Note: the PDK is modified. The flow below ran on IHP SG13G2 with a modified .lib file, in which the cells' delays, pin capacitances and power were randomly rescaled. The results are therefore not those of the original IHP SG13G2. The other PDK files (.lef, .gds, wire RC) are unchanged.

<file path="src/rtl/press_decoder.sv">
// press_decoder: debounces the lock push-button, times each press, classifies
// it as short (0) or long (1), packs the symbols into a code word and hands
// the word to the lock controller over a valid/ack handshake.
// Optional feature macro: PRESS_ABORT_EN (a very long press cancels the entry).
module press_decoder #(
  parameter int unsigned DEBOUNCE_CYC = 120000,
  parameter int unsigned LONG_CYC     = 6000000,
  parameter int unsigned GAP_CYC      = 24000000,
  parameter int unsigned ABORT_CYC    = 36000000,
  parameter int unsigned MAX_SYM      = 8,
  parameter int unsigned CNT_W        = 32
) (
  input  logic               hwclk,
  input  logic               rst,
  input  logic               button,
  input  logic               enable,
  output logic               symbol_strobe,
  output logic               symbol_long,
  output logic               code_valid,
  output logic [MAX_SYM-1:0] code,
  output logic [3:0]         code_len,
  input  logic               code_ack,
  output logic               abort
);

  typedef enum logic [2:0] {
    S_IDLE,
    S_PRESS,
    S_GAP,
    S_REPORT,
    S_ABORT_WAIT
  } state_t;

  state_t             state_q, state_d;
  logic               btn_meta_q, btn_meta_d;
  logic               btn_sync_q, btn_sync_d;
  logic [CNT_W-1:0]   db_cnt_q, db_cnt_d;
  logic               db_level_q, db_level_d;
  logic               db_rise_q, db_rise_d;
  logic               db_fall_q, db_fall_d;
  logic [CNT_W-1:0]   press_timer_q, press_timer_d;
  logic [CNT_W-1:0]   gap_timer_q, gap_timer_d;
  logic               strobe_q, strobe_d;
  logic               long_q, long_d;
  logic               valid_q, valid_d;
  logic [MAX_SYM-1:0] code_q, code_d;
  logic [3:0]         len_q, len_d;
  logic               is_long;
  logic [CNT_W-1:0]   db_cnt_inc;
  logic [CNT_W-1:0]   gap_inc;
`ifdef PRESS_ABORT_EN
  logic               abort_q, abort_d;
`endif

  // Two-flop synchronizer for the asynchronous button pin.
  always_comb begin
    btn_meta_d = button;
    btn_sync_d = btn_meta_q;
  end

  // Debounce: accept a new level after DEBOUNCE_CYC consecutive samples of it;
  // the one-cycle rise/fall flags line up with the new debounced level.
  always_comb begin
    db_cnt_d   = db_cnt_q;
    db_level_d = db_level_q;
    db_rise_d  = 1'b0;
    db_fall_d  = 1'b0;
    db_cnt_inc = db_cnt_q + CNT_W'(1);
    if (btn_sync_q != db_level_q) begin
      if (db_cnt_inc >= CNT_W'(DEBOUNCE_CYC)) begin
        db_level_d = btn_sync_q;
        db_cnt_d   = '0;
        db_rise_d  = btn_sync_q;
        db_fall_d  = ~btn_sync_q;
      end else begin
        db_cnt_d = db_cnt_inc;
      end
    end else begin
      db_cnt_d = '0;
    end
  end

  // Press timer: counts every cycle the debounced level is high, saturating,
  // so when the fall flag is seen it holds the debounced press length.
  always_comb begin
    press_timer_d = '0;
    if (db_level_q) begin
      press_timer_d = (press_timer_q == '1) ? press_timer_q : press_timer_q + CNT_W'(1);
    end
  end

  assign is_long = (press_timer_q >= CNT_W'(LONG_CYC));
  assign gap_inc = gap_timer_q + CNT_W'(1);

  // Entry FSM: next state, symbol packing and handshake outputs.
  always_comb begin
    state_d     = state_q;
    gap_timer_d = gap_timer_q;
    strobe_d    = 1'b0;
    long_d      = long_q;
    valid_d     = valid_q;
    code_d      = code_q;
    len_d       = len_q;
`ifdef PRESS_ABORT_EN
    abort_d     = 1'b0;
`endif
    case (state_q)
      S_IDLE: begin
        if (db_rise_q && enable) begin
          state_d = S_PRESS;
        end
      end
      S_PRESS: begin
        if (db_fall_q) begin
          strobe_d = 1'b1;
          long_d   = is_long;
          for (int unsigned k = 0; k < MAX_SYM; k++) begin
            if (len_q == 4'(k)) begin
              code_d[k] = is_long;
            end
          end
          len_d = len_q + 4'd1;
          if ((len_q + 4'd1) >= 4'(MAX_SYM)) begin
            state_d = S_REPORT;
            valid_d = 1'b1;
          end else begin
            state_d     = S_GAP;
            gap_timer_d = '0;
          end
        end
`ifdef PRESS_ABORT_EN
        else if (press_timer_q >= CNT_W'(ABORT_CYC)) begin
          abort_d = 1'b1;
          code_d  = '0;
          len_d   = '0;
          state_d = S_ABORT_WAIT;
        end
`endif
      end
      S_GAP: begin
        // A press arriving on the expiry cycle takes priority.
        if (db_rise_q && enable) begin
          state_d     = S_PRESS;
          gap_timer_d = '0;
        end else if (gap_inc >= CNT_W'(GAP_CYC)) begin
          state_d     = S_REPORT;
          valid_d     = 1'b1;
          gap_timer_d = gap_inc;
        end else begin
          gap_timer_d = gap_inc;
        end
      end
      S_REPORT: begin
        // Only edges start a press, so a button held through the ack needs
        // a release and a fresh press before the next entry begins.
        if (code_ack) begin
          valid_d = 1'b0;
          code_d  = '0;
          len_d   = '0;
          state_d = S_IDLE;
        end
      end
`ifdef PRESS_ABORT_EN
      S_ABORT_WAIT: begin
        if (!db_level_q) begin
          state_d = S_IDLE;
        end
      end
`endif
      default: begin
        state_d = S_IDLE;
      end
    endcase
  end

  // All state registers with synchronous active-high reset.
  always_ff @(posedge hwclk) begin
    if (rst) begin
      state_q       <= S_IDLE;
      btn_meta_q    <= 1'b0;
      btn_sync_q    <= 1'b0;
      db_cnt_q      <= '0;
      db_level_q    <= 1'b0;
      db_rise_q     <= 1'b0;
      db_fall_q     <= 1'b0;
      press_timer_q <= '0;
      gap_timer_q   <= '0;
      strobe_q      <= 1'b0;
      long_q        <= 1'b0;
      valid_q       <= 1'b0;
      code_q        <= '0;
      len_q         <= '0;
`ifdef PRESS_ABORT_EN
      abort_q       <= 1'b0;
`endif
    end else begin
      state_q       <= state_d;
      btn_meta_q    <= btn_meta_d;
      btn_sync_q    <= btn_sync_d;
      db_cnt_q      <= db_cnt_d;
      db_level_q    <= db_level_d;
      db_rise_q     <= db_rise_d;
      db_fall_q     <= db_fall_d;
      press_timer_q <= press_timer_d;
      gap_timer_q   <= gap_timer_d;
      strobe_q      <= strobe_d;
      long_q        <= long_d;
      valid_q       <= valid_d;
      code_q        <= code_d;
      len_q         <= len_d;
`ifdef PRESS_ABORT_EN
      abort_q       <= abort_d;
`endif
    end
  end

  assign symbol_strobe = strobe_q;
  assign symbol_long   = long_q;
  assign code_valid    = valid_q;
  assign code          = code_q;
  assign code_len      = len_q;
`ifdef PRESS_ABORT_EN
  assign abort         = abort_q;
`else
  assign abort         = 1'b0;
`endif

endmodule
</file>
<file path="config.mk">
export PLATFORM = ihp-sg13g2
export DESIGN_NAME = press_decoder
export DESIGN_NICKNAME = d
export VERILOG_FILES = /design/src/rtl/press_decoder.sv
export SDC_FILE = /design/constraint.sdc
export NUM_CORES = 1
export LEC_CHECK = 0
export BUFFER_PORTS_ARGS = -buffer_cell sg13g2_buf_2
export CAP_MARGIN = 20
export CELL_PAD_IN_SITES_DETAIL_PLACEMENT = 1
export CELL_PAD_IN_SITES_GLOBAL_PLACEMENT = 1
export CORE_MARGIN = 22
export CORE_UTILIZATION = 30
export CTS_BUF_LIST = sg13g2_buf_8 sg13g2_buf_16
export CTS_CLUSTER_DIAMETER = 30
export CTS_CLUSTER_SIZE = 8
export DETAILED_ROUTE_END_ITERATION = 10
export GPL_TIMING_DRIVEN = 0
export LIB_FILES = /design/modified/sg13g2_stdcell_typ_1p20V_25C.lib
export PLACE_DENSITY = 0.53
export REMOVE_ABC_BUFFERS = 1
export SETUP_SLACK_MARGIN = 0.02
export SLEW_MARGIN = 25
export SYNTH_ARGS = -nofsm -noshare
export SYNTH_HDL_FRONTEND = slang
export SYNTH_SLANG_ARGS = --single-unit
</file>
<file path="constraint.sdc">
create_clock -name hwclk -period 1.3 [get_ports hwclk]
set_clock_uncertainty 0.15 [all_clocks]
set_input_delay 0.26 -clock hwclk [delete_from_list [all_inputs] [get_ports hwclk]]
set_output_delay 0.26 -clock hwclk [all_outputs]
set_load 0.02 [all_outputs]
</file>
<file path="ihp-sg13g2_excerpts/config.mk">
# From ihp-sg13g2/config.mk (excerpt)
# A value set with ?= is a default, which the design's own settings replace.
export DONT_USE_CELLS += \
sg13g2_lgcp_1 \
sg13g2_sighold \
sg13g2_slgcp_1 \
sg13g2_dfrbp_2
export IO_PLACER_V ?= Metal2
export IO_PLACER_H ?= Metal3
export MIN_ROUTING_LAYER    ?= Metal2
export MAX_ROUTING_LAYER    ?= Metal5
</file>
<file path="ihp-sg13g2_excerpts/tech.lef">
# From ihp-sg13g2/lef/sg13g2_tech.lef (excerpt)
LAYER Metal1
  TYPE ROUTING ;
  DIRECTION HORIZONTAL ;
  PITCH 0.42 ;
  WIDTH 0.16 ;
END Metal1
LAYER Metal2
  TYPE ROUTING ;
  DIRECTION VERTICAL ;
  PITCH 0.48 ;
  WIDTH 0.20 ;
END Metal2
LAYER Metal3
  TYPE ROUTING ;
  DIRECTION HORIZONTAL ;
  PITCH 0.42 ;
  WIDTH 0.20 ;
END Metal3
LAYER Metal4
  TYPE ROUTING ;
  DIRECTION VERTICAL ;
  PITCH 0.48 ;
  WIDTH 0.20 ;
END Metal4
LAYER Metal5
  TYPE ROUTING ;
  DIRECTION HORIZONTAL ;
  PITCH 0.42 ;
  WIDTH 0.20 ;
END Metal5
# From ihp-sg13g2/lef/sg13g2_stdcell.lef (excerpt)
SITE CoreSite
  CLASS CORE ;
  SIZE 0.48 BY 3.78 ;
END CoreSite
</file>
<file path="ihp-sg13g2_excerpts/setRC.tcl">
# From ihp-sg13g2/setRC.tcl (excerpt)
# Resistance in kohm and capacitance in pF, per um of wire. Final timing uses extracted values instead.
set_layer_rc -layer Metal2 -resistance 2.53519E-03 -capacitance 1.69121E-04
set_layer_rc -layer Metal3 -resistance 1.54329E-03 -capacitance 1.82832E-04
set_layer_rc -layer Metal4 -resistance 6.31424E-04 -capacitance 1.66454E-04
set_layer_rc -layer Metal5 -resistance 6.84051E-04 -capacitance 8.57431E-05
set_wire_rc -signal -resistance 2.07259E-03 -capacitance 1.73072E-04
set_wire_rc -clock -resistance 2.48603E-03 -capacitance 1.44812E-04
</file>
<file path="ihp-sg13g2_excerpts/modified/cells.lib">
/* Modified .lib (not the original IHP SG13G2 values) */
/* Excerpt of the modified library that the flow read. It holds, for a selection of cell families,
   the type with the most total area after synthesis of run 1. It also covers part of the worst
   setup path after layout of run 1. Some of that path's arcs have their delay table, with only the
   index points near the path's slews and loads. Further tables are examples, with their first few
   index points only. Other cells, attributes and tables are omitted. */
/* /design/modified/sg13g2_stdcell_typ_1p20V_25C.lib (modified) */
library (sg13g2_stdcell_typ_1p20V_25C) {
  delay_model : table_lookup;
  capacitive_load_unit (1,pf);
  leakage_power_unit : "1pW";
  time_unit : "1ns";
  voltage_unit : "1V";
  nom_voltage : 1.2;
  power_lut_template (POWER_7x7ds1) {
    variable_1 : input_transition_time;
    variable_2 : total_output_net_capacitance;
  }
  lu_table_template (TIMING_DELAY_7x7ds1) {
    variable_1 : input_net_transition;
    variable_2 : total_output_net_capacitance;
  }
  power_lut_template (passive_POWER_7x1ds1) {
    variable_1 : input_transition_time;
  }
  cell (sg13g2_a21oi_1) {
    area : 9.072;
    cell_leakage_power : 196.9;
    pin (Y) {
      direction : "output";
      function : "!((A1*A2)+B1)";
      max_capacitance : 0.3;
      timing () {
        related_pin : "A1";
        timing_sense : negative_unate;
        timing_type : combinational;
        cell_rise (TIMING_DELAY_7x7ds1) {
          index_1 ("0.0186, 0.0966, 0.174");
          index_2 ("0.001, 0.0234");
          values ( \
            "0.0328371, 0.125092", \
            "0.0508535, 0.147813", \
            "0.0607156, 0.166916" \
          );
        }
      }
      internal_power () {
        related_pin : "B1";
        rise_power (POWER_7x7ds1) {
          index_1 ("0.0186, 0.0966");
          index_2 ("0.001, 0.0234, 0.039");
          values ( \
            "0.00110239, 0.00132234, 0.00130205", \
            "0.00107317, 0.00120001, 0.00122361" \
          );
        }
      }
    }
    pin (A1) {
      direction : "input";
      capacitance : 0.00364684;
    }
    pin (A2) {
      direction : "input";
      capacitance : 0.00368988;
    }
    pin (B1) {
      direction : "input";
      capacitance : 0.00348273;
    }
  }
  cell (sg13g2_and2_1) {
    area : 9.072;
    cell_leakage_power : 166.508;
    pin (X) {
      direction : "output";
      function : "(A*B)";
      max_capacitance : 0.3;
      timing () {
        related_pin : "A";
        timing_sense : positive_unate;
        timing_type : combinational;
        cell_rise (TIMING_DELAY_7x7ds1) {
          index_1 ("0.0186, 0.0966, 0.174");
          index_2 ("0.001, 0.0234, 0.039");
          values ( \
            "0.0596677, 0.121574, 0.160907", \
            "0.0886385, 0.151421, 0.190685", \
            "0.10765, 0.171176, 0.210643" \
          );
        }
      }
    }
    pin (A) {
      direction : "input";
      capacitance : 0.00213575;
    }
    pin (B) {
      direction : "input";
      capacitance : 0.00213034;
    }
  }
  cell (sg13g2_buf_1) {
    area : 7.2576;
    cell_leakage_power : 145.618;
    pin (X) {
      direction : "output";
      function : "A";
      max_capacitance : 0.3;
      timing () {
        related_pin : "A";
        timing_sense : positive_unate;
        timing_type : combinational;
        cell_fall (TIMING_DELAY_7x7ds1) {
          index_1 ("0.0186, 0.0966, 0.174");
          index_2 ("0.001, 0.0234, 0.039");
          values ( \
            "0.0416317, 0.0852339, 0.112791", \
            "0.0675302, 0.112287, 0.139897", \
            "0.0832826, 0.129137, 0.156832" \
          );
        }
      }
    }
    pin (A) {
      direction : "input";
      capacitance : 0.00226339;
    }
  }
  cell (sg13g2_dfrbpq_1) {
    area : 48.9888;
    cell_leakage_power : 959.77;
    pin (Q) {
      direction : "output";
      function : "IQ";
      max_capacitance : 0.3;
    }
    pin (CLK) {
      direction : "input";
      capacitance : 0.00299125;
      internal_power () {
        rise_power (passive_POWER_7x1ds1) {
          index_1 ("0.0186, 0.0966");
          values ( \
            "0.0058548, 0.00565007" \
          );
        }
      }
    }
    pin (D) {
      direction : "input";
      capacitance : 0.00153319;
    }
    pin (RESET_B) {
      direction : "input";
      capacitance : 0.00549359;
    }
    ff (IQ,IQN) {
      clear : "RESET_B'";
      clocked_on : "CLK";
      next_state : "D";
    }
  }
  cell (sg13g2_dfrbpq_2) {
    area : 50.8032;
    pin (Q) {
      direction : "output";
      function : "IQ";
      max_capacitance : 0.6;
      timing () {
        related_pin : "CLK";
        timing_sense : non_unate;
        timing_type : rising_edge;
        cell_rise (TIMING_DELAY_7x7ds1) {
          index_1 ("0.0186, 0.0966");
          index_2 ("0.001, 0.0468");
          values ( \
            "0.149056, 0.212928", \
            "0.182475, 0.246339" \
          );
        }
      }
    }
    pin (CLK) {
      direction : "input";
      capacitance : 0.00300138;
    }
    pin (D) {
      direction : "input";
      capacitance : 0.00153714;
    }
    pin (RESET_B) {
      direction : "input";
      capacitance : 0.00554118;
    }
    ff (IQ,IQN) {
      clear : "RESET_B'";
      clocked_on : "CLK";
      next_state : "D";
    }
  }
  cell (sg13g2_inv_1) {
    area : 5.4432;
    cell_leakage_power : 91.3546;
    pin (Y) {
      direction : "output";
      function : "!(A)";
      max_capacitance : 0.3;
      timing () {
        related_pin : "A";
        timing_sense : negative_unate;
        timing_type : combinational;
        cell_rise (TIMING_DELAY_7x7ds1) {
          index_1 ("0.0186, 0.0966, 0.174");
          index_2 ("0.001, 0.0234, 0.039");
          values ( \
            "0.0137783, 0.0568809, 0.0858518", \
            "0.0266884, 0.0853439, 0.115469", \
            "0.0331377, 0.10789, 0.141529" \
          );
        }
      }
    }
    pin (A) {
      direction : "input";
      capacitance : 0.00252336;
    }
  }
  cell (sg13g2_mux2_1) {
    area : 18.144;
    cell_leakage_power : 416.313;
    pin (X) {
      direction : "output";
      function : "(!S*A0)+(S*A1)";
      max_capacitance : 0.3;
      timing () {
        related_pin : "A0";
        timing_sense : positive_unate;
        timing_type : combinational;
        cell_rise (TIMING_DELAY_7x7ds1) {
          index_1 ("0.0186, 0.0966");
          index_2 ("0.001, 0.0234, 0.039");
          values ( \
            "0.0940926, 0.1782, 0.231068", \
            "0.136389, 0.220893, 0.273875" \
          );
        }
      }
    }
    pin (A0) {
      direction : "input";
      capacitance : 0.00247469;
    }
    pin (A1) {
      direction : "input";
      capacitance : 0.0025673;
    }
    pin (S) {
      direction : "input";
      capacitance : 0.00449478;
    }
  }
  cell (sg13g2_nand3_1) {
    area : 9.072;
    cell_leakage_power : 180.473;
    pin (Y) {
      direction : "output";
      function : "!(A*B*C)";
      max_capacitance : 0.3;
      timing () {
        related_pin : "B";
        timing_sense : negative_unate;
        timing_type : combinational;
        cell_fall (TIMING_DELAY_7x7ds1) {
          index_1 ("0.0186, 0.0966, 0.174");
          index_2 ("0.001, 0.0234");
          values ( \
            "0.0458507, 0.162233", \
            "0.0681988, 0.191836", \
            "0.0829357, 0.218965" \
          );
        }
      }
    }
    pin (A) {
      direction : "input";
      capacitance : 0.00354212;
    }
    pin (B) {
      direction : "input";
      capacitance : 0.00370167;
    }
    pin (C) {
      direction : "input";
      capacitance : 0.00366438;
    }
  }
  cell (sg13g2_nand4_1) {
    area : 10.8864;
    pin (Y) {
      direction : "output";
      function : "!(A*B*C*D)";
      max_capacitance : 0.3;
      timing () {
        related_pin : "B";
        timing_sense : negative_unate;
        timing_type : combinational;
        cell_fall (TIMING_DELAY_7x7ds1) {
          index_1 ("0.0186, 0.0966, 0.174");
          index_2 ("0.001, 0.0234");
          values ( \
            "0.061252, 0.21431", \
            "0.0835099, 0.241853", \
            "0.099361, 0.267972" \
          );
        }
      }
    }
    pin (A) {
      direction : "input";
      capacitance : 0.00353137;
    }
    pin (B) {
      direction : "input";
      capacitance : 0.00370272;
    }
    pin (C) {
      direction : "input";
      capacitance : 0.00372576;
    }
    pin (D) {
      direction : "input";
      capacitance : 0.00368919;
    }
  }
  cell (sg13g2_nor2_1) {
    area : 7.2576;
    cell_leakage_power : 159.213;
    pin (Y) {
      direction : "output";
      function : "!(A+B)";
      max_capacitance : 0.3;
      timing () {
        related_pin : "B";
        timing_sense : negative_unate;
        timing_type : combinational;
        cell_rise (TIMING_DELAY_7x7ds1) {
          index_1 ("0.0186, 0.0966");
          index_2 ("0.001, 0.0234");
          values ( \
            "0.030836, 0.146059", \
            "0.0507369, 0.176774" \
          );
        }
      }
      internal_power () {
        related_pin : "B";
        rise_power (POWER_7x7ds1) {
          index_1 ("0.0186, 0.0966");
          index_2 ("0.001, 0.0234, 0.039");
          values ( \
            "0.00143851, 0.00170757, 0.00170918", \
            "0.00138479, 0.00154445, 0.00156732" \
          );
        }
      }
    }
    pin (A) {
      direction : "input";
      capacitance : 0.00349678;
    }
    pin (B) {
      direction : "input";
      capacitance : 0.00335692;
    }
  }
  cell (sg13g2_o21ai_1) {
    area : 9.072;
    cell_leakage_power : 143.103;
    pin (Y) {
      direction : "output";
      function : "!((A1+A2)*B1)";
      max_capacitance : 0.3;
      timing () {
        related_pin : "A1";
        timing_sense : negative_unate;
        timing_type : combinational;
        cell_rise (TIMING_DELAY_7x7ds1) {
          index_1 ("0.0186, 0.0966");
          index_2 ("0.001, 0.0234, 0.039");
          values ( \
            "0.0561469, 0.187847, 0.278027", \
            "0.0800926, 0.215067, 0.305484" \
          );
        }
      }
    }
    pin (A1) {
      direction : "input";
      capacitance : 0.00401214;
    }
    pin (A2) {
      direction : "input";
      capacitance : 0.00397531;
    }
    pin (B1) {
      direction : "input";
      capacitance : 0.00381946;
    }
  }
  cell (sg13g2_or3_1) {
    area : 12.7008;
    pin (X) {
      direction : "output";
      function : "(A+B+C)";
      max_capacitance : 0.3;
      timing () {
        related_pin : "C";
        timing_sense : positive_unate;
        timing_type : combinational;
        cell_fall (TIMING_DELAY_7x7ds1) {
          index_1 ("0.0186, 0.0966");
          index_2 ("0.001, 0.0234, 0.039");
          values ( \
            "0.0878592, 0.146141, 0.176099", \
            "0.110218, 0.169007, 0.198729" \
          );
        }
      }
    }
    pin (A) {
      direction : "input";
      capacitance : 0.0022051;
    }
    pin (B) {
      direction : "input";
      capacitance : 0.00214849;
    }
    pin (C) {
      direction : "input";
      capacitance : 0.00204262;
    }
  }
  cell (sg13g2_or4_1) {
    area : 14.5152;
    cell_leakage_power : 235.807;
    pin (X) {
      direction : "output";
      function : "(A+B+C+D)";
      max_capacitance : 0.3;
    }
    pin (A) {
      direction : "input";
      capacitance : 0.00219967;
    }
    pin (B) {
      direction : "input";
      capacitance : 0.00212258;
    }
    pin (C) {
      direction : "input";
      capacitance : 0.00209473;
    }
    pin (D) {
      direction : "input";
      capacitance : 0.00202495;
    }
  }
  cell (sg13g2_tiehi) {
    area : 7.2576;
    cell_leakage_power : 83.0345;
    pin (L_HI) {
      direction : "output";
      function : "1";
    }
  }
  cell (sg13g2_xnor2_1) {
    area : 14.5152;
    cell_leakage_power : 241.511;
    pin (Y) {
      direction : "output";
      function : "!(A^B)";
      max_capacitance : 0.3;
      timing () {
        related_pin : "A";
        timing_sense : non_unate;
        timing_type : combinational;
        cell_rise (TIMING_DELAY_7x7ds1) {
          index_1 ("0.0186, 0.0966");
          index_2 ("0.001, 0.0234, 0.039");
          values ( \
            "0.0359014, 0.123034, 0.182389", \
            "0.0540789, 0.144265, 0.20386" \
          );
        }
      }
    }
    pin (A) {
      direction : "input";
      capacitance : 0.00460987;
    }
    pin (B) {
      direction : "input";
      capacitance : 0.00417241;
    }
  }
}
</file>
# results with the modified .lib
---- Yosys cells after proc, flatten, opt, wreduce, memory -nomap -nowiden ----
Index checks and enable logic that the tools add are counted.
storage, ports and cells
  register bits after elaboration ......... 119
  input port bits ......................... 5
  output and inout port bits .............. 16
operators by class
  $add $sub $neg .......................... 4
  order comparisons ....................... 4
  equality and inequality tests ........... 28
  muxes and demuxes ....................... 32
  bitwise logic cells ..................... 5
  reduce and logical (&&, ||, !) cells .... 24
operators by type and width
  operator                                                                                number
  32-bit by 1-bit adder with 32-bit output (second input constant)                        3
  32-bit 2-to-1 mux                                                                       3
  32-bit one-hot mux with 2 select lines                                                  1
  4-bit AND reduction                                                                     9
  32-bit equality test (second input constant)                                            1
  32-bit by 17-bit greater-or-equal comparator with 1-bit output (second input constant)  1
  32-bit by 23-bit greater-or-equal comparator with 1-bit output (second input constant)  1
  32-bit by 25-bit greater-or-equal comparator with 1-bit output (second input constant)  1
  2-bit != test (second input constant)                                                   15
  4-bit by 3-bit equality test with 1-bit output (second input constant)                  4
  8-bit 2-to-1 mux                                                                        2
  8-bit one-hot mux with 2 select lines                                                   1
  1-bit 2-to-1 mux                                                                        15
  3-bit 2-to-1 mux                                                                        5
  3-bit one-hot mux with 4 select lines                                                   1
  4-bit by 2-bit equality test with 1-bit output (second input constant)                  2
  4-bit 2-to-1 mux                                                                        2
  4-bit one-hot mux with 2 select lines                                                   1
  3-bit by 2-bit equality test with 1-bit output (second input constant)                  2
  3-bit AND reduction                                                                     2
  6-bit AND reduction                                                                     1
  3-bit OR reduction                                                                      2
  1-bit inverter                                                                          5
  4-bit by 1-bit adder with 4-bit output (second input constant)                          1
  other kinds (13)                                                                        16

---- Depth between registers and ports, before layout ----
Gate-level depths: netlist of run 1.
  depth after elaboration ................. 5
  mapped depth ............................ 10
  mapped depth without buffers ............ 6

---- Worst setup path before layout of run 1 ----
No wires, ideal clock.
  kind .................................... reg2reg
  start ................................... reg press_timer_q[1]
  end ..................................... reg press_timer_q[30]
  data arrival time ....................... 1.086 ns
  data required time ...................... 1.046 ns
  slack ................................... -0.040 ns
  stages on the path, launching flop included .. 10
  buffers on the path ..................... 3
  period minus slack after synthesis ...... 1.340 ns
  path through ............................ dfrbpq_1 -> and4_1 -> buf_4 -> nand4_1 -> buf_2 -> nor4_1 -> and2_1 -> buf_1 -> nand3_1 -> nor2b_1
between the ends
  longest elaborated chain between the ends .. 1
RTL lines
  element                                                                                  RTL line  RTL
  from (decl)                                                                              41        logic [CNT_W-1:0] press_timer_q, press_timer_d;
  from (signal assigned)                                                                   204       press_timer_q <= press_timer_d;
  32-bit by 1-bit adder with 32-bit output / 32-bit equality test (equally long branches)  88        press_timer_d = (press_timer_q == '1) ? press_timer_q : press_timer_q + CNT_W'(1);
Parallel ways exist; a longest one is shown, timed or not.
A chain may end at the register's enable or synchronous reset.

---- Final worst setup path of run 1 ----
  start ................................... reg press_timer_q[23]
  end ..................................... reg press_timer_q[28]
Same word-level chain as after synthesis.

---- The excerpt's cells in the synthesized netlist of run 1 ----
cells by type
  cell              number  area (um2)
  dfrbpq_1          118     5780.7
  nor2_1            84      609.6
  a21oi_1           64      580.6
  nand3_1           43      390.1
  nand4_1           33      359.3
  buf_1             46      333.8
  xnor2_1           23      333.8
  o21ai_1           36      326.6
  and2_1            19      172.4
  inv_1             22      119.8
  or4_1             4       58.1
  mux2_1            3       54.4
  or3_1             2       25.4
  tiehi             1       7.3
  other types (20)  199     2144.4
  all cells         697     11296.2

---- Cell delays on the worst setup path of the routed design of run 1 ----
Loads are pin plus wire capacitance. Wire resistance can move a delay away from a plain table lookup.
launch
  kind .................................... reg2reg
  launch clock arrival .................... 0.2751 ns
arc by arc
  cell      pins      edges         input wire delay (ns)  input transition (ns)  fanout  output load (pF)  cell delay (ns)
  dfrbpq_2  CLK to Q  rise to rise  0.0000                 0.0177                 6       0.0334            0.1934
  nand3_1   B to Y    rise to fall  0.0007                 0.0698                 3       0.0115            0.1172
  buf_1     A to X    fall to fall  0.0001                 0.1018                 1       0.0068            0.0803
  buf_1     A to X    fall to fall  0.0001                 0.0258                 1       0.0033            0.0485
  buf_1     A to X    fall to fall  0.0000                 0.0164                 1       0.0040            0.0467
  buf_1     A to X    fall to fall  0.0000                 0.0176                 1       0.0032            0.0455
  buf_1     A to X    fall to fall  0.0000                 0.0159                 1       0.0043            0.0472
  buf_1     A to X    fall to fall  0.0000                 0.0183                 1       0.0058            0.0508
  buf_1     A to X    fall to fall  0.0001                 0.0215                 1       0.0088            0.0577
  nor2_1    B to Y    fall to rise  0.0001                 0.0284                 1       0.0069            0.0639
  nand4_1   B to Y    rise to fall  0.0001                 0.0682                 1       0.0035            0.0930
  buf_2     A to X    fall to fall  0.0000                 0.0690                 3       0.0167            0.0835
  or3_1     C to X    fall to fall  0.0003                 0.0305                 1       0.0063            0.1050
  a21oi_1   A1 to Y   fall to rise  0.0001                 0.0332                 1       0.0036            0.0469
end of the path
  data arrival time ....................... 1.3565 ns
  data required time ...................... 1.3179 ns
  slack ................................... -0.0386 ns

# results with the modified .lib
==> results.json, run 1 <==
{
  "status": "finished with violations",
  "failed_checks": "fanout limit, setup timing",
  "start_kind": "flop",
  "pwr_density_cell_nw_per_um2": 456,
  "timing.critical_path.arrival_ns": 1.36,
  "worst-slew-pin-transition_ns": 0.195,
  "synth.ff_latch_count": 118,
  "drt_pass1_iterations": 4,
  "worst_skew_pair.late_latency_ns": 0.28,
  "drt_drc_violations_left": 0,
  "finalWeightedCongestion": 0.494,
  "effective_utilization_at_floorplan_pct": 30.2,
  "nets": 986,
  "layout_worst_path_cycle_share_pct": 103,
  "fp.dieW_um": 238,
  "final_cells": 989,
  "dp_hpwl_um": 15300,
  "synthesis.yosys.warnings": 1,
  "layout-area-overhead-vs-synth_pct": 35.3,
  "timing.max_slew.rel_slack_pct": 92.2,
  "number_of_max_fanout_violations_in_the_final_report": 1,
  "hold_path.class": "flop to flop",
  "critPathMaxFanout": 6,
  "hold_viol_final": 0,
  "syn_area_um2": 11300,
  "grt.overflow.total": 0,
  "rsz0062_at_grt": "true",
  "dieHeight_um": 238,
  "power_report.internal_total_uw": 5380,
  "data_required_time_of_the_worst_path_ns": 1.32,
  "maxcap_viol_count": 0,
  "detailedRoute.firstIterationViolations": 207,
  "die_area_um2": 56700,
  "cell_accounting_for_the_most_synthesized_area": "dfrbpq_1",
  "detail_route.wirelength_um": 22900,
  "setup_tns_final_ns": -0.0668,
  "clkSinkCount": 118,
  "synthesis.area_per_instance_um2": 16.2,
  "worst-setup-path-type": "flop to flop",
  "vdd_drop_max_uv": 15200,
  "grt_first_pass_wirelength_um": 36100,
  "final_common_cell": "tiehi",
  "p_sw_share_pct": 22.6,
  "netlist_instances": 697,
  "cts-htree-levels": 5,
  "ctsRootBufferMaster": "buf_8",
  "core-area_um2": 37400,
  "synth_sequential_area_ratio_pct": 51.2,
  "dpl.cell_count": 830,
  "boundaryPins": 21,
  "p_comb_share_pct": 1.6,
  "via_count": 5384,
  "detailedPlace.worstSlack_ns": -0.524,
  "post_route_minimum_period_ns": 1.34,
  "finish.utilization_pct": 40.9,
  "via_per_inst": 5.44,
  "synth.area.top_cells": "dfrbpq_1 51%, nor2_1 5.4%, a21oi_1 5.1%",
  "power.net_switching_uw": 1580,
  "setup_violations": 4,
  "cts_tree": "built",
  "route.antenna.remaining_nets": 0,
  "antenna_found_initial": 0,
  "groute.usage.overall_pct": 5.28,
  "fin_ws_ns": -0.0386,
  "portion_of_synthesized_cell_area_occupied_by_the_leading_cell_type_pct": 51.2,
  "routedWlPerCell_um": 23.2,
  "clk_transition_reported_paths_ns": 0.02,
  "max_clock_freq_mhz": 747,
  "numCtsBuffers": 49,
  "maximum_number_of_pins_on_one_net_before_global_route_repair": 17,
  "row_count": 51,
  "final_layout_size_suffix_gt1_share_pct": 22.3,
  "total_leakage_power_uw": 2.01,
  "final.hold.worst_slack_ns": 0.0742,
  "via_count_of_the_first_global_routing_pass": 5751,
  "clock_power_share_pct": 60.5,
  "drv_slew": 0,
  "sequentialPowerShare_pct": 37.9,
  "crit_path_end_kind": "flop",
  "n_antenna_cell": 0,
  "synthDistinctLibCells": 34,
  "io_buffer_count": 19,
  "clock_tree.buffer_depth": 3,
  "mostFrequentLayoutCells": "118 x tiehi, 94 x buf_1, 83 x dfrbpq_1, 62 x a21oi_1, 58 x nor2_1",
  "tap_cell_instance_count": 0
}
==> logic make-up (layout without fill, tap and decap cells) <==
logic type / count (synthesis) / in the layout / synth area share, %
flops: 118 / 118 / 51.2
other cells: 2 / 134 / 0.128
mux: 3 / 3 / 0.482
xor+xnor: 43 / 43 / 5.53
buf+inv: 82 / 242 / 5.33
compound gates: 119 / 119 / 10.1
simple gates: 330 / 330 / 27.2
==> worst max-delay path: stages (launching register included) <==
cell and delay [ns]:
dfrbpq_2 0.19, nand3_1 0.12, buf_1 0.08, buf_1 0.05, buf_1 0.05, buf_1 0.05
buf_1 0.05, buf_1 0.05, buf_1 0.06, nor2_1 0.06, nand4_1 0.09, buf_2 0.08
or3_1 0.10, a21oi_1 0.05
==> stage by stage <==
stage / instance area, um2 / power [uW]
after floorplan: 11800 / 2710
after global placement: 11900 / 2740
after detailed placement: 12200 / 2750
after CTS: 14500 / 7050
after global routing: 15300 / 7260
final: 15300 / 6960
==> cell type report <==
class	count	area, um2
Inverter	22	120
Clock inverter	10	54.4
Tie cell	134	973
Timing Repair Buffer	161	1560
Clock buffer	49	1500
Fill cell	2597	22100
Sequential cell	118	5840
Multi-Input combinational cell	495	5220
==> Yosys cell counts (all sizes together) <==
library cell,n
a21o,9
a21oi,64
a221oi,4
a22oi,6
and2,19
and3,12
and4,6
buf,60
dfrbpq,118
inv,22
mux2,3
nand2,41
nand2b,15
nand3,43
nand3b,11
nand4,33
nor2,86
nor2b,15
nor3,20
nor4,21
o21ai,36
or2,2
or3,2
or4,4
tiehi,1
tielo,1
xnor2,23
xor2,20
==> flip-flops by register name, indices dropped and copies added, names as in the netlist, 2 cells and up <==
register,cells
gap_timer_q,32
code_len,4
db_cnt_q,32
press_timer_q,32
code,8
state_q,2
==> routing by layer <==
metal,vias to the layer above,global-route usage [%],wire [um]
Metal2,2413,13.8,13500
Metal5,-,0,0
Metal3,23,7.94,9300
Metal4,0,0,89
Metal1,2948,-,-
==> worst paths after layout <==
check | endpoint | slack (ns) | cells after the start | start
hold / removal | btn_sync_q | 0.07 | 1 | btn_meta_q
hold reg to reg | btn_sync_q | 0.07 | 1 | btn_meta_q
setup reg to reg | press_timer_q[28] | -0.04 | 13 | press_timer_q[23]
setup / recovery | press_timer_q[28] | -0.04 | 13 | press_timer_q[23]
==> power groups by stage <==
stage | Combinational [uW] | Clock [uW] | Sequential, uW
after global placement | 88.1 | 0 | 2650
after CTS | 105 | 4310 | 2630
after global routing | 133 | 4490 | 2640
after detailed placement | 102 | 0 | 2650
final | 112 | 4210 | 2640
after floorplan | 56.2 | 0 | 2650
==> timing repair <==
| action | 4_1_cts | 5_1_grt |
|---|---|---|
| endpoints found under the setup margin | 91 | 93 |
| hold buffers | 1 | 0 |
| endpoints found under the hold margin | 1 | 0 |
| pin swaps | 37 | 59 |
| setup buffers | 55 | 54 |
| resized for setup | 76 | 91 |
Note: power is estimated with default switching activity, not from simulation.
==> run 2, diff against run 1 <==
--- a/config.mk
+++ b/config.mk
@@ -5,6 +5,7 @@
 export SDC_FILE = /design/constraint.sdc
 export NUM_CORES = 1
 export LEC_CHECK = 0
+export ABC_AREA = 1
 export BUFFER_PORTS_ARGS = -buffer_cell sg13g2_buf_2
 export CAP_MARGIN = 20
 export CELL_PAD_IN_SITES_DETAIL_PLACEMENT = 1
@@ -17,7 +18,7 @@
 export DETAILED_ROUTE_END_ITERATION = 10
 export GPL_TIMING_DRIVEN = 0
 export LIB_FILES = /design/modified/sg13g2_stdcell_typ_1p20V_25C.lib
-export PLACE_DENSITY = 0.53
+export PLACE_DENSITY = 0.54
 export REMOVE_ABC_BUFFERS = 1
 export SETUP_SLACK_MARGIN = 0.02
 export SLEW_MARGIN = 25
# results with the modified .lib
==> results.json, run 2 <==
{
  "status": "finished with violations",
  "failed_checks": "fanout limit, setup timing",
  "vdd_drop_max_uv": 9080,
  "timing.critical_path.slowest_stage_cell": "dfrbpq_2",
  "via_count_of_the_first_global_routing_pass": 6015,
  "setup_violations": 71,
  "die_area_um2": 55700,
  "start_kind": "flop",
  "portion_of_synthesized_cell_area_occupied_by_the_leading_cell_type_pct": 52.3,
  "finish.utilization_pct": 44.8,
  "row_count": 50,
  "io_buffer_count": 19,
  "synth_top_flop_cell": "dfrbpq_1",
  "maxcap_viol_count": 0,
  "synth.ff_latch_count": 118,
  "reg2reg_depth": 41,
  "synth_sequential_area_ratio_pct": 52.3,
  "final_common_cell": "buf_1",
  "detailedRoute.firstIterationViolations": 200,
  "core-area_um2": 36200,
  "number_of_max_fanout_violations_in_the_final_report": 1,
  "ff2ff_setup_slack_ns": -1.61,
  "groute.usage.overall_pct": 5.50,
  "pwr_density_cell_nw_per_um2": 432,
  "routedWlPerCell_um": 21.4,
  "worst_skew_pair.late_latency_ns": 0.28,
  "numCtsBuffers": 49,
  "netlist_instances": 734,
  "dpl.cell_count": 892,
  "cell_accounting_for_the_most_synthesized_area": "dfrbpq_1",
  "nets": 1147,
  "mostFrequentLayoutCells": "169 x buf_1, 118 x tiehi, 98 x dfrbpq_1, 90 x inv_1, 71 x a21oi_1",
  "drt_pass1_iterations": 4,
  "hold_start": "code_ack",
  "grt.overflow.total": 0,
  "clk_transition_reported_paths_ns": 0.02,
  "maximum_number_of_pins_on_one_net_before_global_route_repair": 17,
  "setup_tns_final_ns": -48.79,
  "slowest_stage_delay_cp_ns": 0.18,
  "synthTopCellsByCount": "118 x dfrbpq_1, 106 x inv_1, 96 x nor2_1",
  "dieHeight_um": 236,
  "fin_ws_ns": -1.61,
  "clkSinkCount": 118,
  "synthDistinctLibCells": 32,
  "detail_route.wirelength_um": 24600,
  "grt_first_pass_wirelength_um": 36300,
  "antenna_found_initial": 0,
  "critPathMaxFanout": 4,
  "final_cells": 1150,
  "via_per_inst": 5.02,
  "cts-htree-levels": 5,
  "timing.rr.end": "db_cnt_q[5]",
  "hold_path.class": "input port to flop",
  "effective_utilization_at_floorplan_pct": 30.6,
  "timing.rr.start": "db_cnt_q[0]",
  "dp_hpwl_um": 13900,
  "rsz0062_at_grt": "true",
  "final_layout_size_suffix_gt1_share_pct": 28.1,
  "worstHoldEndpoint": "code_len[2]",
  "worst-slew-pin-transition_ns": 0.349,
  "timing.max_slew.rel_slack_pct": 86.1,
  "worst-setup-path-type": "flop to flop",
  "clock_tree.buffer_depth": 3,
  "synth.area.top_cells": "dfrbpq_1 52%, a21oi_1 6.8%, nor2_1 6.3%",
  "route.antenna.remaining_nets": 0,
  "fp.dieW_um": 236,
  "data_required_time_of_the_worst_path_ns": 1.33,
  "boundaryPins": 21,
  "n_antenna_cell": 0,
  "crit_path_end_kind": "flop",
  "ctsRootBufferMaster": "buf_8",
  "max_clock_freq_mhz": 344,
  "cts_tree": "built",
  "drt_drc_violations_left": 0,
  "synthesis.area_per_instance_um2": 15.1,
  "drv_slew": 0,
  "timing.critical_path.from": "db_cnt_q[0]",
  "synthesis.yosys.warnings": 1,
  "layout_top_registers": "db_cnt_q: 32 flops, gap_timer_q: 32 flops, press_timer_q: 32 flops",
  "finalWeightedCongestion": 0.482,
  "layout_worst_path_cycle_share_pct": 224,
  "hold_viol_final": 0,
  "timing.critical_path.arrival_ns": 2.93,
  "syn_area_um2": 11100,
  "whs_path_depth": 4,
  "total_leakage_power_uw": 1.79,
  "layout-area-overhead-vs-synth_pct": 46.6,
  "synth_most_common_cell": "dfrbpq_1",
  "crit_path_frequent_cell": "buf_1",
  "via_count": 5768,
  "post_route_minimum_period_ns": 2.91,
  "tap_cell_instance_count": 0
}
## run 2: cell types whose count changed in the layout (fill, tap and decap cells not counted), sizes merged, moves of 17 or more
cell	delta
nand4	-17
and2	-18
nor2	+22
o21ai	-24
nand2	+51
buf	+83
nor3	+23
a21oi	+19
inv	+86
## run 2: layout make-up
class / instances / area (um2)
Timing Repair Buffer: 244 / 2140
Tie cell: 134 / 973
Fill cell: 2593 / 20000
Clock inverter: 10 / 54.4
Clock buffer: 49 / 1500
Multi-Input combinational cell: 487 / 5080
Inverter: 108 / 653
Sequential cell: 118 / 5820
## run 2: how the worst max path moves through the flow
stage                     cells after the start            to  slack, ns
after floorplan                              23   db_cnt_q[7]      -1.37
after global placement                       23  db_cnt_q[13]      -1.81
after detailed placement                     25  db_cnt_q[16]      -2.07
after CTS                                    27  db_cnt_q[16]      -1.49
after global routing                         41   db_cnt_q[5]      -1.80
final                                        41   db_cnt_q[5]      -1.61
## run 2: worst max-delay path, delay by kind of cell (launching register included)
kind | cells | cell delay (ns)
AO/OA/AOI/OAI | 1 | 0.04
buffers and inverters | 36 | 2.10
flip-flops | 1 | 0.18
AND/OR/NAND/NOR | 4 | 0.36
## run 2: metrics by stage
stage          instance area (um2)  total power (uW)  worst slack, ns  hold slack (ns)
2_1_floorplan                11800              2700            -1.37           0.0655
3_3_place_gp                 12000              2730            -1.81           0.0730
3_5_place_dp                 12200              2740            -2.07           0.0706
4_1_cts                      15200              7050            -1.49           0.0577
5_1_grt                      16200              7320            -1.80           0.0426
6_report                     16200              7010            -1.61           0.0542
## run 2: power breakdown
group,internal (uW),switching (uW),total (uW)
clock,2740,1530,4280
sequential,2620,11.3,2630
combinational,16.4,89.1,106
total,5380,1630,7010
## run 2: cells by family after synthesis
group / Yosys count / share of synthesized area, %
AOI/OAI and AO/OA: 106 / 8.94
DFF: 118 / 52.3
and+or+nand+nor: 339 / 26.1
other: 2 / 0.131
xor gates and xnor gates: 42 / 5.51
buffers and inverters: 127 / 7.09
## run 2: timing repair
item,4_1_cts,5_1_grt
gates resized for setup,123,131
endpoints found under the setup margin,97,93
setup buffers,148,152
gates cloned,0,0
endpoints found under the hold margin,1,0
pin swaps,41,82
hold buffers,1,0
## run 2: metal layers
metal	share of wire, %	wire length, um	track usage (%)
Metal2	59	14600	14.4
Metal3	38	9260	8.23
Metal4	3.0	727	0.111
Metal5	0	0	0
